File: src/rtl/input_periph.sv
`default_nettype none
// ============================================================================
// Module   : input_periph
// Summary  : Memory-mapped load-path peripheral: synchronized switches,
//            debounced push-buttons with sticky press capture (W1C).
//            Optional mask register and interrupt under INPUT_PERIPH_IRQ_EN.
// Revision : 1.0 - initial release
// ============================================================================
module input_periph #(
  parameter logic [15:0] DEBOUNCE_CYCLES = 16'd50000,
  parameter int          SW_W            = 18,
  parameter int          KEY_W           = 4
) (
  input  logic              clk_i,
  input  logic              rst_ni,
  input  logic [SW_W-1:0]   sw,
  input  logic [KEY_W-1:0]  key,
  input  logic              ld_en,
  input  logic              st_en,
  input  logic [7:0]        addr,
  input  logic [31:0]       st_data,
  output logic [31:0]       ld_data
`ifdef INPUT_PERIPH_IRQ_EN
  ,
  output logic              irq_o
`endif
);

  localparam logic [7:0]  c_addr_sw   = 8'h00;
  localparam logic [7:0]  c_addr_key  = 8'h10;
  localparam logic [7:0]  c_addr_edge = 8'h20;
  localparam logic [15:0] c_cnt_last  = DEBOUNCE_CYCLES - 16'd1;
  localparam logic [15:0] c_cnt_max   = 16'hFFFF;

  logic [SW_W-1:0]  r_sw_s1, r_sw_s2;
  logic [KEY_W-1:0] r_key_s1, r_key_s2;
  logic [KEY_W-1:0] r_stable;
  logic [15:0]      r_cnt [KEY_W];
  logic [KEY_W-1:0] r_edge;
  logic [31:0]      r_ld_data;

  logic [KEY_W-1:0] w_stable_nxt;
  logic [15:0]      w_cnt_nxt [KEY_W];
  logic [KEY_W-1:0] w_rise;
  logic [KEY_W-1:0] w_edge_clr;
  logic [31:0]      w_rd_data;
  logic             w_unused_ok;

  assign w_unused_ok = &{1'b0, st_data[31:KEY_W]};

  // Two-stage synchronizers; keys are inverted so 1 means pressed.
  always_ff @(posedge clk_i or negedge rst_ni) begin
    if (!rst_ni) begin
      r_sw_s1  <= '0;
      r_sw_s2  <= '0;
      r_key_s1 <= '0;
      r_key_s2 <= '0;
    end else begin
      r_sw_s1  <= sw;
      r_sw_s2  <= r_sw_s1;
      r_key_s1 <= ~key;
      r_key_s2 <= r_key_s1;
    end
  end

  // Stable level flips only after DEBOUNCE_CYCLES consecutive mismatching cycles.
  always_comb begin
    w_stable_nxt = r_stable;
    for (int i = 0; i < KEY_W; i++) begin
      w_cnt_nxt[i] = '0;
      if (r_key_s2[i] != r_stable[i]) begin
        if (r_cnt[i] == c_cnt_last) begin
          w_stable_nxt[i] = r_key_s2[i];
        end else if (r_cnt[i] != c_cnt_max) begin
          w_cnt_nxt[i] = r_cnt[i] + 16'd1;
        end else begin
          w_cnt_nxt[i] = r_cnt[i];
        end
      end
    end
  end

  assign w_rise     = w_stable_nxt & ~r_stable;
  assign w_edge_clr = (st_en && (addr == c_addr_edge)) ? st_data[KEY_W-1:0] : '0;

  always_ff @(posedge clk_i or negedge rst_ni) begin
    if (!rst_ni) begin
      r_stable <= '0;
      r_edge   <= '0;
      for (int i = 0; i < KEY_W; i++) begin
        r_cnt[i] <= '0;
      end
    end else begin
      r_stable <= w_stable_nxt;
      // A press in the same cycle as a clear keeps the bit set.
      r_edge   <= (r_edge & ~w_edge_clr) | w_rise;
      for (int i = 0; i < KEY_W; i++) begin
        r_cnt[i] <= w_cnt_nxt[i];
      end
    end
  end

`ifdef INPUT_PERIPH_IRQ_EN
  localparam logic [7:0] c_addr_mask = 8'h30;

  logic [KEY_W-1:0] r_mask;
  logic             r_irq;

  always_ff @(posedge clk_i or negedge rst_ni) begin
    if (!rst_ni) begin
      r_mask <= '0;
      r_irq  <= 1'b0;
    end else begin
      if (st_en && (addr == c_addr_mask)) begin
        r_mask <= st_data[KEY_W-1:0];
      end
      r_irq <= |(r_edge & r_mask);
    end
  end

  assign irq_o = r_irq;
`endif

  always_comb begin
    w_rd_data = '0;
    case (addr)
      c_addr_sw:   w_rd_data = 32'(r_sw_s2);
      c_addr_key:  w_rd_data = 32'(r_stable);
      c_addr_edge: w_rd_data = 32'(r_edge);
`ifdef INPUT_PERIPH_IRQ_EN
      c_addr_mask: w_rd_data = 32'(r_mask);
`endif
      default:     w_rd_data = '0;
    endcase
  end

  // Loads see pre-store state because the mux reads the current registers.
  always_ff @(posedge clk_i or negedge rst_ni) begin
    if (!rst_ni) begin
      r_ld_data <= '0;
    end else if (ld_en) begin
      r_ld_data <= w_rd_data;
    end
  end

  assign ld_data = r_ld_data;

endmodule
`default_nettype wire

File: config.mk
export PLATFORM = asap7
export DESIGN_NAME = input_periph
export DESIGN_NICKNAME = d
export VERILOG_FILES = /design/src/rtl/input_periph.sv
export SDC_FILE = /design/constraint.sdc
export NUM_CORES = 1
export LEC_CHECK = 0
export BUFFER_PORTS_ARGS = -buffer_cell BUFx4_ASAP7_75t_R
export CAP_MARGIN = 25
export CORE_MARGIN = 1.5
export CORE_UTILIZATION = 49
export CORNER = WC
export CTS_CLUSTER_SIZE = 10
export DETAILED_ROUTE_END_ITERATION = 7
export PLACE_DENSITY = 0.7
export SLEW_MARGIN = 10
export SYNTH_ARGS = -nofsm -noshare
export SYNTH_HDL_FRONTEND = slang
export SYNTH_SLANG_ARGS = --single-unit
File: constraint.sdc
# times in ps, capacitances in fF
create_clock -name clk_i -period 1340 [get_ports clk_i]
set_input_delay 134 -clock clk_i [delete_from_list [all_inputs] [get_ports clk_i]]
set_output_delay 134 -clock clk_i [all_outputs]
set_load 2 [all_outputs]
==> summary.txt, run 1 <==
Die
  • Die X: 16.6 um
  • Starting Density: 50.4%
  • Die area: 275 sq um
  • Num rows: 49
  • Core outline area: 179 sq um
  • # IOs: 98
  • Die H: 16.6 um

Global route
  • Pin count of the biggest net entering global routing: 70
  • First-pass GRT wire length: 2.43 mm
  • Vias in the first global route: 5142
  • GR Util All Layers: 6.64%
  • GRT overflow: 0

Pwr
  • Maximum vdd drop: 0.000762 V
  • Clk pwr share: 53.6%
  • Internal Power: 0.000121 W
  • Combinational share of power: 8.0%
  • Power Dens Cells: 1580 nW/um^2
  • Seq pwr share: 38.5%
  • Sw power: 0.0000461 W
  • Pleak: 1060 nW
  • Switching Share: 27.4%

Worst setup path
  • Worst Setup EP: r_cnt[11]$_DFFE_PN0P_
  • R2R depth: 5
  • CP endpoint kind: register
  • Most used cell, CP: OA21x2
  • Largest delay contributor family on the critical path: simple AND/OR/NAND/NOR gates
  • Crit path DAT: 632 ps
  • Critical Path Source Type: register
  • Reg-to-reg endpoint: r_cnt[11]$_DFFE_PN0P_
  • Worst path cell trace: OR5x1 -> OR4x1 -> NOR3x1 -> OA21x2 -> OA21x2
  • Slowest stage delay, CP: 116 ps
  • CP Depth: 5
  • Reg2reg setup slack: 799 ps
  • Worst flop-to-flop path startpoint: r_cnt[0]$_DFFE_PN0P_
  • CP Data Required Time: 1431 ps
  • CP bufs+invs: 0
  • Critical-path maximum fanout: 15
  • Crit path max-delay cell type: DFFASRHQNx1
  • CP startpoint: r_cnt[0]$_DFFE_PN0P_
  • CP Class: register to register

STA
  • Setup Skew: 8.78 ps
  • F_max: 1.85 GHz
  • Period utilization: 40.4%
  • Setup violations, final: 0
  • WHS: 21.9 ps
  • Slew @ Worst Pin: 231 ps
  • Min Clock Period, post-route: 541 ps
  • RSZ-0062 raised after global routing: false
  • Final hold viol count: 0
  • Slew Limit Fails: 0
  • PnR worst setup slack: 799 ps
  • Setup_tns: 0 ps
  • Relative slew slack: 28.0%

Outcome
  • Status: finished clean

Clocking
  • Clock slew at reported path FFs: 23 ps
  • Hold buffer count at cts: 0
  • Clock Sinks: 134
  • # H-tree levels: 4
  • CTS tree: done
  • TritonCTS Buffers: 17
  • Post-CTS Setup Bufs: 0
  • Clock Tree Buf Depth: 2
  • Clock Latency Late Sink: 124 ps
  • Root buffer cell: BUFx4
  • Cts repair resizes: 0

Finish
  • Share of cells above drive strength 1: 26.5%
  • Most frequent cells in the layout: DFFASRHQNx1 (134), TIEHIx1 (134), INVx1 (76), BUFx4 (55), OA21x2 (34)
  • Fin area: 107 sq um
  • Area of the multi-input gates: 32.3 sq um
  • Filler cell count: 889
  • Synth-to-layout area growth: 17.8%
  • Nets: 799
  • Diodes inserted: 0
  • FF/Latch Area: 50.8 sq um

Routing
  • Final ANT Viol Nets: 0
  • Total Wirelength: 1.47 mm
  • Residual DRC count: 0
  • First drt pass iteration count: 4
  • Average wire per standard cell: 1.74 um
  • Number of vias in the routed layout: 5517
  • Initial drt markers: 193
  • Routed vias/inst: 6.54

Synth
  • Synthesized area: 90.4 sq um
  • Synth cell types: 35
  • FF+latch count, synth: 134
  • Mapped Cells: 560
  • Sequential area share after synthesis: 56.2%
  • Mean Syn Cell Area: 0.162 sq um
  • Synth warn: 1

Placed design
  • GP Congestion: 0.544
  • Detailed placement HPWL: 1.08 mm
  • Port Buffers: 55
  • Placement Cell Area: 102 sq um
  • Place WS: 784 ps

Min path
  • Worst hold path class: input pin to register

Run
  • Max cap viols: 0
stage by stage:
stage	power [W]	utilization (%)	std cells
after floorplan	0.0000746	-	706
after global placement	0.0000792	56.6	812
after global routing	0.000174	59.4	844
after CTS	0.000169	59.4	844
final	0.000168	59.4	844
after detailed placement	0.0000793	56.6	812
registers in the layout, indices dropped and copies added (netlist names):
signal and flops:
ld_data 18, r_cnt 64, r_edge 4, r_key_s1 4
r_key_s2 4, r_stable 4, r_sw_s1 18, r_sw_s2 18
Yosys cell counts (all sizes together):
cell type	n	area (sq um)
AND3	19	1.66
AOI211	3	0.525
OAI21	25	2.92
AND4	3	0.306
OA211	18	2.10
OA21	34	3.47
XOR2	16	2.57
NAND2	21	1.84
TIEHI	1	0.0437
AND5	4	0.467
NOR2	19	1.72
AND2	14	1.22
OR3	29	2.54
AOI21	6	0.700
TIELO	1	0.0437
AO32	4	0.467
OR4	22	2.29
AO22	1	0.131
OAI22	14	2.04
OR5	10	1.17
XNOR2	7	1.12
OR2	17	1.57
BUF	48	3.91
AOI22	1	0.146
AO21	10	0.875
DFFASRHQN	134	50.8
NOR3	3	0.481
INV	76	3.32
routing by layer:
| metal | GRT usage (%) | wire (um) |
|---|---|---|
| M4 | 2.10 | 119 |
| M7 | 0 | 0 |
| M3 | 12.7 | 726 |
| M5 | 3.48 | 91 |
| M6 | 0 | 0 |
| M2 | 14.4 | 535 |
worst reg2reg max path, stage by stage, from the launching register on:
cell and delay [ps]:
DFFASRHQNx1 116, OR5x1 109, OR4x1 91, NOR3x1 94, OA21x2 66, OA21x2 32
layout make-up:
type                            count  area share [%]
Clock inverter                     10           0.780
Clock buffer                       22            3.94
Tie cell                          148            6.08
Sequential cell                   134            47.7
Tap cell                           98            2.68
Inverter                           76            3.12
Multi-Input combinational cell    300            30.3
Timing Repair Buffer               56            5.39
power by group through the flow:
stage | Combinational (W) | Sequential (W) | Clock (W)
after floorplan | 0.00000889 | 0.0000657 | 0
after global placement | 0.0000133 | 0.0000659 | 0
after detailed placement | 0.0000134 | 0.0000660 | 0
after CTS | 0.0000134 | 0.0000647 | 0.0000913
after global routing | 0.0000144 | 0.0000648 | 0.0000948
final | 0.0000134 | 0.0000646 | 0.0000900
how the worst min path moves through the flow:
stage | slack [ps] | start | cells past startpoint | to
final | 22 | sw[8] | 1 | r_sw_s1[8]$_DFF_PN0_
after global routing | 12 | sw[6] | 1 | r_sw_s1[6]$_DFF_PN0_
after CTS | 18 | sw[8] | 1 | r_sw_s1[8]$_DFF_PN0_
after detailed placement | 68 | r_key_s1[0]$_DFF_PN0_ | 1 | r_key_s2[0]$_DFF_PN0_
after global placement | 68 | r_sw_s1[15]$_DFF_PN0_ | 1 | r_sw_s2[15]$_DFF_PN0_
after floorplan | 67 | r_key_s1[0]$_DFF_PN0_ | 1 | r_key_s2[0]$_DFF_PN0_
logic make-up (layout without fill, tap and decap cells):
| family | Yosys count | after routing | synth area share (%) |
|---|---|---|---|
| xor gates and xnor gates | 23 | 23 | 4.08 |
| DFF | 134 | 134 | 56.2 |
| buffers and inverters | 124 | 164 | 8.00 |
| AOI/OAI and AO/OA | 116 | 116 | 14.8 |
| other | 2 | 148 | 0.0967 |
| and+or+nand+nor | 161 | 161 | 16.9 |
No activity file was read; power rests on OpenSTA's default activity.
==> run 2, diff against run 1 <==
--- a/config.mk
+++ b/config.mk
@@ -12,7 +12,7 @@
 export CORNER = WC
 export CTS_CLUSTER_SIZE = 10
 export DETAILED_ROUTE_END_ITERATION = 7
-export PLACE_DENSITY = 0.7
+export PLACE_DENSITY = 0.73
 export SLEW_MARGIN = 10
 export SYNTH_ARGS = -nofsm -noshare
 export SYNTH_HDL_FRONTEND = slang
==> constraint.sdc (replaced) <==
# times in ps, capacitances in fF
create_clock -name clk_i -period 490 [get_ports clk_i]
set_input_delay 49 -clock clk_i [delete_from_list [all_inputs] [get_ports clk_i]]
set_output_delay 49 -clock clk_i [all_outputs]
set_load 2 [all_outputs]
==> summary.txt, run 2 (synthesis results as in run 1) <==
Worst setup path
  • Crit path max-delay cell type: DFFASRHQNx1 (unchanged)
  • R2R depth: 5 (unchanged)
  • CP Class: register to register (unchanged)
  • CP endpoint kind: register (unchanged)
  • Worst flop-to-flop path startpoint: r_cnt[18]$_DFFE_PN0P_ (was r_cnt[0]$_DFFE_PN0P_)
  • Reg2reg setup slack: 22 ps (was 799 ps)
  • Critical-path maximum fanout: 12 (was 15)
  • Worst path cell trace: OR5x1 -> OR3x1 -> NOR3x1 -> OA21x2 -> OA21x2 (was OR5x1 -> OR4x1 -> NOR3x1 -> OA21x2 -> OA21x2)
  • Critical Path Source Type: register (unchanged)
  • Slowest stage delay, CP: 112 ps (was 116 ps)
  • Reg-to-reg endpoint: r_cnt[18]$_DFFE_PN0P_ (was r_cnt[11]$_DFFE_PN0P_)
  • Most used cell, CP: OA21x2 (unchanged)
  • CP Data Required Time: 588 ps (was 1431 ps)
  • Crit path DAT: 565 ps (was 632 ps)

Clocking
  • Hold buffer count at cts: 79 (was 0)
  • Clock Latency Late Sink: 125 ps (was 124 ps)
  • Clock slew at reported path FFs: 24 ps (was 23 ps)
  • CTS tree: done (unchanged)
  • Clock Sinks: 134 (unchanged)
  • TritonCTS Buffers: 17 (unchanged)
  • Root buffer cell: BUFx4 (unchanged)
  • Post-CTS Setup Bufs: 0 (unchanged)
  • Clock Tree Buf Depth: 2 (unchanged)
  • # H-tree levels: 4 (unchanged)

STA
  • Min Clock Period, post-route: 468 ps (was 541 ps)
  • F_max: 2.14 GHz (was 1.85 GHz)
  • RSZ-0062 raised after global routing: false (unchanged)
  • Slew Limit Fails: 0 (unchanged)
  • Period utilization: 95.4% (was 40.4%)
  • Setup violations, final: 0 (unchanged)
  • Relative slew slack: 58.5% (was 28.0%)
  • Final hold viol count: 0 (unchanged)
  • Setup_tns: 0 ps (unchanged)
  • PnR worst setup slack: 22.5 ps (was 799 ps)
  • Setup Skew: 8.15 ps (was 8.78 ps)
  • Slew @ Worst Pin: 133 ps (was 231 ps)

Die
  • # IOs: 98 (unchanged)
  • Die H: 16.6 um (unchanged)
  • Die area: 275 sq um (unchanged)
  • Starting Density: 50.4% (unchanged)
  • Die X: 16.6 um (unchanged)
  • Num rows: 49 (unchanged)
  • Core outline area: 179 sq um (unchanged)

Pwr
  • Clk pwr share: 52.4% (was 53.6%)
  • Seq pwr share: 37.5% (was 38.5%)
  • Switching Share: 29.3% (was 27.4%)
  • Maximum vdd drop: 0.00185 V (was 0.000762 V)
  • Combinational share of power: 10.2% (was 8.0%)
  • Power Dens Cells: 4050 nW/um^2 (was 1580 nW/um^2)
  • Pleak: 1190 nW (was 1060 nW)
  • Sw power: 0.000137 W (was 0.0000461 W)
  • Internal Power: 0.000329 W (was 0.000121 W)

Routing
  • Residual DRC count: 0 (unchanged)
  • Routed vias/inst: 6.25 (was 6.54)
  • Initial drt markers: 166 (was 193)
  • Final ANT Viol Nets: 0 (unchanged)
  • Number of vias in the routed layout: 6000 (was 5517)
  • First drt pass iteration count: 4 (unchanged)
  • Total Wirelength: 1.64 mm (was 1.47 mm)
  • Average wire per standard cell: 1.70 um (was 1.74 um)

Outcome
  • Status: finished clean (unchanged)

Global route
  • GRT overflow: 0 (unchanged)
  • First-pass GRT wire length: 2.73 mm (was 2.43 mm)
  • GR Util All Layers: 7.45% (was 6.64%)
  • Pin count of the biggest net entering global routing: 52 (was 70)
  • Vias in the first global route: 5773 (was 5142)

Finish
  • Share of cells above drive strength 1: 36.4% (was 26.5%)
  • Synth-to-layout area growth: 27.6% (was 17.8%)
  • Register with the most flip-flops: r_cnt (unchanged)
  • Nets: 916 (was 799)
  • Area of the multi-input gates: 32.3 sq um (unchanged)
  • Filler cell count: 877 (was 889)
  • Most frequent cells in the layout: DFFASRHQNx1 (134), TIEHIx1 (134), BUFx2 (116), INVx1 (76), BUFx4 (55) (was DFFASRHQNx1 (134), TIEHIx1 (134), INVx1 (76), BUFx4 (55), OA21x2 (34))
  • FF/Latch Area: 50.8 sq um (unchanged)
  • Max FFs per register: 64 (unchanged)
  • Diodes inserted: 0 (unchanged)

Placed design
  • GP Congestion: 0.519 (was 0.544)
  • Detailed placement HPWL: 1.14 mm (was 1.08 mm)
  • Place WS: 28.1 ps (was 784 ps)
  • Port Buffers: 55 (unchanged)

Min path
  • Hold worst-path end: r_key_s1[3]$_DFF_PN0_ (was r_sw_s1[8]$_DFF_PN0_)
  • Worst hold path class: input pin to register (unchanged)
  • Worst Hold Depth: 5 (was 1)
  • HP Start: key[3] (was sw[8])

Run
  • Max cap viols: 0 (unchanged)
==> run 2: changes by cell type in the layout (fill, tap and decap cells not counted), moves of 2 or more <==
cell,previous run,this run
BUFx2,1,116
INVx3,5,1
INVx5,0,4
INVx4,4,1
INVx6,1,4
BUFx10,18,16
==> run 2: area by class of cell <==
class                      count  area share (%)
clock inverter                11            1.18
sequential                   134            44.0
multi-input combinational    300            28.0
clock buffer                  20            3.29
tie                          148            5.61
timing repair buffer         173            12.5
inverter                      76            2.88
tap                           98            2.48
==> run 2: power groups by stage <==
| stage | registers, W | clock network, W | logic (W) |
|---|---|---|---|
| floorplan | 0.000179 | 0 | 0.0000231 |
| finish | 0.000175 | 0.000245 | 0.0000475 |
| global placement | 0.000179 | 0 | 0.0000378 |
| global route | 0.000175 | 0.000256 | 0.0000505 |
| CTS | 0.000175 | 0.000247 | 0.0000470 |
| detailed placement | 0.000179 | 0 | 0.0000383 |
==> run 2: stage by stage <==
step                      hold WS [ps]  utilization (%)  std cells  power (W)  instance area, sq um
after floorplan                   20.8                -        706   0.000202                  96.8
after detailed placement          67.6             58.2        850   0.000217                   104
after CTS                         3.96             64.3        960   0.000469                   115
after global routing              1.03             64.3        960   0.000482                   115
final                             7.20             64.3        960   0.000467                   115
after global placement            67.5             58.2        850   0.000216                   104
==> run 2: how the worst max path moves through the flow <==
| stage | endpoint | depth (start not counted) | from | slack, ps |
|---|---|---|---|---|
| 6_report | r_cnt[18]$_DFFE_PN0P_ | 5 | r_cnt[18]$_DFFE_PN0P_ | 22 |
| 5_1_grt | r_cnt[41]$_DFFE_PN0P_ | 5 | r_cnt[35]$_DFFE_PN0P_ | 12 |
| 4_1_cts | r_cnt[8]$_DFFE_PN0P_ | 6 | r_cnt[3]$_DFFE_PN0P_ | 26 |
| 3_5_place_dp | r_cnt[18]$_DFFE_PN0P_ | 5 | r_cnt[16]$_DFFE_PN0P_ | 28 |
| 3_3_place_gp | r_cnt[8]$_DFFE_PN0P_ | 6 | r_cnt[3]$_DFFE_PN0P_ | 33 |
| 2_1_floorplan | r_cnt[11]$_DFFE_PN0P_ | 6 | r_cnt[0]$_DFFE_PN0P_ | 1 |
==> run 2: layer usage <==
| layer | part of all wire, % | routed length, um | GRT usage [%] |
|---|---|---|---|
| M3 | 55 | 892 | 15.9 |
| M2 | 35 | 565 | 15.7 |
| M6 | 0 | 0 | 0 |
| M4 | 7.6 | 125 | 2.16 |
| M7 | 0 | 0 | 0 |
| M5 | 3.1 | 51 | 2.56 |
==> run 2: critical path: cells and delay by family, from the launching register on <==
kind            cells  cell delay [ps]
simple gates        3              240
flops               1              112
compound gates      2               87
==> run 3, diff against run 2 <==
--- a/config.mk
+++ b/config.mk
@@ -5,14 +5,18 @@
 export SDC_FILE = /design/constraint.sdc
 export NUM_CORES = 1
 export LEC_CHECK = 0
+export ABC_AREA = 1
 export BUFFER_PORTS_ARGS = -buffer_cell BUFx4_ASAP7_75t_R
 export CAP_MARGIN = 25
+export CELL_PAD_IN_SITES_DETAIL_PLACEMENT = 1
+export CELL_PAD_IN_SITES_GLOBAL_PLACEMENT = 2
 export CORE_MARGIN = 1.5
-export CORE_UTILIZATION = 49
+export CORE_UTILIZATION = 36
 export CORNER = WC
 export CTS_CLUSTER_SIZE = 10
 export DETAILED_ROUTE_END_ITERATION = 7
-export PLACE_DENSITY = 0.73
+export GPL_TIMING_DRIVEN = 0
+export PLACE_DENSITY = 0.77
 export SLEW_MARGIN = 10
 export SYNTH_ARGS = -nofsm -noshare
 export SYNTH_HDL_FRONTEND = slang
==> summary.txt, run 3 <==
Finish
  • Filler cell count: 1878 (was 877)
  • Share of cells above drive strength 1: 27.9% (was 36.4%)
  • Most frequent cells in the layout: DFFASRHQNx1 (134), TIEHIx1 (134), INVx1 (115), BUFx2 (105), NOR2x1 (101) (was DFFASRHQNx1 (134), TIEHIx1 (134), BUFx2 (116), INVx1 (76), BUFx4 (55))
  • Nets: 1097 (was 916)
  • Max FFs per register: 64 (unchanged)
  • Final Non-Filler Cells: 1168 (was 960)
  • Register with the most flip-flops: r_cnt (unchanged)
  • Synth-to-layout area growth: 28.5% (was 27.6%)
  • Diodes inserted: 0 (unchanged)

Worst setup path
  • Critical Path Source Type: register (unchanged)
  • CP Data Required Time: 579 ps (was 588 ps)
  • Largest delay contributor family on the critical path: buffers and inverters (was simple AND/OR/NAND/NOR gates)
  • Reg2reg setup slack: 44 ps (was 22 ps)
  • CP bufs+invs: 3 (was 0)
  • Critical-path maximum fanout: 10 (was 12)
  • CP Class: register to register (unchanged)
  • Worst flop-to-flop path startpoint: r_cnt[39]$_DFFE_PN0P_ (was r_cnt[18]$_DFFE_PN0P_)
  • Worst path cell trace: INVx1 -> NOR2x1 -> NAND2x1 -> NOR2x1 -> AOI21x1 -> BUFx3 -> INVx1 -> AOI21x1 (was OR5x1 -> OR3x1 -> NOR3x1 -> OA21x2 -> OA21x2)
  • CP endpoint kind: register (unchanged)
  • Crit path max-delay cell type: DFFASRHQNx1 (unchanged)
  • Slowest stage delay, CP: 116 ps (was 112 ps)
  • R2R depth: 8 (was 5)
  • Crit path DAT: 535 ps (was 565 ps)
  • Reg-to-reg endpoint: r_cnt[47]$_DFFE_PN0P_ (was r_cnt[18]$_DFFE_PN0P_)

Die
  • Num rows: 62 (was 49)
  • Die area: 401 sq um (was 275 sq um)
  • Die X: 20.0 um (was 16.6 um)
  • Core outline area: 284 sq um (was 179 sq um)
  • Die H: 20.0 um (was 16.6 um)
  • Starting Density: 36.7% (was 50.4%)
  • # IOs: 98 (unchanged)

Synth
  • Mean Syn Cell Area: 0.145 sq um (was 0.162 sq um)
  • Leading area contributor after synthesis: DFFASRHQNx1 (unchanged)
  • Post-synth top area share: 48.7% (was 56.2%)
  • Synth Flop Type: DFFASRHQNx1 (unchanged)
  • FF+latch count, synth: 134 (unchanged)
  • Synth top cells by count: DFFASRHQNx1 (134), INVx1 (115), NOR2x1 (101) (was DFFASRHQNx1 (134), INVx1 (76), BUFx2 (36))
  • Area contributors post-synth: DFFASRHQNx1 (49%), NOR2x1 (8.5%), NAND2x1 (7.3%), OAI21x1 (5.4%), INVx1 (4.8%) (was DFFASRHQNx1 (56%), OA21x2 (3.8%), INVx1 (3.7%), OAI21x1 (3.2%), BUFx2 (2.9%))
  • Synth warn: 1 (unchanged)
  • Synth cell types: 31 (was 35)
  • Mapped Cells: 720 (was 560)
  • Synthesized area: 104 sq um (was 90.4 sq um)
  • Synth async-reset ratio: 100% (unchanged)
  • Sequential area share after synthesis: 48.7% (was 56.2%)
  • Count leader, synth: DFFASRHQNx1 (unchanged)

Clocking
  • # H-tree levels: 4 (unchanged)
  • Clock Latency Late Sink: 126 ps (was 125 ps)
  • Clock Tree Buf Depth: 2 (unchanged)
  • Cts repair resizes: 0
  • Root buffer cell: BUFx4 (unchanged)
  • Clock slew at reported path FFs: 26 ps (was 24 ps)
  • Clock Sinks: 134 (unchanged)
  • CTS tree: done (unchanged)
  • TritonCTS Buffers: 17 (unchanged)

Routing
  • Routed vias/inst: 5.75 (was 6.25)
  • Initial drt markers: 127 (was 166)
  • First drt pass iteration count: 5 (was 4)
  • Total Wirelength: 1.94 mm (was 1.64 mm)
  • Number of vias in the routed layout: 6712 (was 6000)
  • Final ANT Viol Nets: 0 (unchanged)
  • Residual DRC count: 0 (unchanged)
  • Average wire per standard cell: 1.66 um (was 1.70 um)

STA
  • Setup Skew: 9.94 ps (was 8.15 ps)
  • Setup violations, final: 0 (unchanged)
  • Setup_tns: 0 ps (unchanged)
  • Slew @ Worst Pin: 231 ps (was 133 ps)
  • RSZ-0062 raised after global routing: false (unchanged)
  • Min Clock Period, post-route: 446 ps (was 468 ps)
  • F_max: 2.24 GHz (was 2.14 GHz)
  • Relative slew slack: 27.8% (was 58.5%)
  • WHS: 6.04 ps (was 7.20 ps)
  • Final hold viol count: 0 (unchanged)
  • Period utilization: 91.0% (was 95.4%)
  • Slew Limit Fails: 0 (unchanged)

Outcome
  • Status: finished clean (unchanged)

Global route
  • Pin count of the biggest net entering global routing: 65 (was 52)
  • GRT overflow: 0 (unchanged)
  • Vias in the first global route: 6644 (was 5773)
  • GR Util All Layers: 6.17% (was 7.45%)
  • First-pass GRT wire length: 3.23 mm (was 2.73 mm)

Pwr
  • Pleak: 1350 nW (was 1190 nW)
  • Power Dens Cells: 3660 nW/um^2 (was 4050 nW/um^2)
  • Maximum vdd drop: 0.00191 V (was 0.00185 V)
  • Tot Pwr: 0.000491 W (was 0.000467 W)

Min path
  • HP Start: st_en (was key[3])
  • Hold worst-path end: r_edge[1]$_DFF_PN0_ (was r_key_s1[3]$_DFF_PN0_)
  • Worst hold path class: input pin to register (unchanged)
  • Worst Hold Depth: 4 (was 5)

Placed design
  • GP Congestion: 0.512 (was 0.519)
  • DP Cell Count: 1047 (was 850)
  • Detailed placement HPWL: 1.44 mm (was 1.14 mm)
  • Port Buffers: 55 (unchanged)

Run
  • Max cap viols: 0 (unchanged)
==> run 3: changes by cell type after synthesis, sizes merged, moves of 12 or more <==
cell / before / now
AND2: 14 / 35
AO22: 1 / 14
AOI21: 6 / 34
BUF: 48 / 23
INV: 76 / 118
NAND2: 21 / 95
NAND3: 0 / 17
NOR2: 19 / 111
OA21: 34 / 8
OA211: 18 / 0
OAI21: 25 / 48
OAI22: 14 / 2
OR3: 29 / 12
OR4: 22 / 3
==> run 3: power by group <==
| part | leakage (nW) | internal, W | total [W] | switching, W |
|---|---|---|---|---|
| registers | 282 | 0.000172 | 0.000176 | 0.00000406 |
| clock network | 103 | 0.000132 | 0.000261 | 0.000129 |
| logic | 968 | 0.0000233 | 0.0000533 | 0.0000290 |
==> run 3: worst register-to-register path, stage delays in order (launching register included) <==
cell and delay [ps]:
DFFASRHQNx1 116, INVx1 58, NOR2x1 31, NAND2x1 28
NOR2x1 24, AOI21x1 31, BUFx3 61, INVx1 38
AOI21x1 24
==> run 3: what timing repair did <==
action	4_1_cts	5_1_grt
setup buffers	0	4
endpoints found under the setup margin	0	1
hold buffers	85	0
endpoints found under the hold margin	100	0
==> run 3: layout make-up <==
class | instances | area [sq um] | share of cell area (%)
tap | 124 | 3.62 | 2.70
clock inverter | 15 | 3.30 | 2.46
buffer | 23 | 1.81 | 1.35
clock buffer | 17 | 3.37 | 2.51
tie | 148 | 6.47 | 4.83
inverter | 118 | 5.22 | 3.89
multi-input combinational | 443 | 46.4 | 34.6
timing repair buffer | 146 | 13.1 | 9.76
sequential | 134 | 50.8 | 37.9
==> run 3: routing by layer <==
layer	routed length [um]	global-route usage, %	part of all wire, %
M2	853	14.6	44
M3	946	12.1	49
M4	89	1.78	4.6
M5	54	1.76	2.8
M6	0	0	0
M7	0	0	0
==> run 3: metrics by stage <==
stage / setup slack (ps) / cell area, sq um / util (%)
floorplan: 84.0 / 111 / -
global placement: 28.6 / 120 / 42.2
detailed placement: 26.3 / 121 / 42.5
CTS: 21.4 / 134 / 47.1
global route: 23.9 / 134 / 47.2
finish: 44.3 / 134 / 47.2
==> run 3: cell families after synthesis <==
kind of cell,synth area share [%]
compound gates,13.8
xor+xnor,2.92
buf+inv,6.74
flops,48.7
other cells,0.0839
simple gates,27.7
==> run 3: how the worst max path moves through the flow <==
| stage | slack [ps] | startpoint | end | cells after the start |
|---|---|---|---|---|
| after detailed placement | 26 | r_cnt[16]$_DFFE_PN0P_ | r_cnt[21]$_DFFE_PN0P_ | 6 |
| after global routing | 24 | r_cnt[48]$_DFFE_PN0P_ | r_cnt[59]$_DFFE_PN0P_ | 6 |
| after CTS | 21 | r_cnt[16]$_DFFE_PN0P_ | r_cnt[21]$_DFFE_PN0P_ | 6 |
| final | 44 | r_cnt[39]$_DFFE_PN0P_ | r_cnt[47]$_DFFE_PN0P_ | 8 |
| after global placement | 29 | r_cnt[16]$_DFFE_PN0P_ | r_cnt[21]$_DFFE_PN0P_ | 6 |
| after floorplan | 84 | r_cnt[16]$_DFFE_PN0P_ | r_cnt[21]$_DFFE_PN0P_ | 6 |
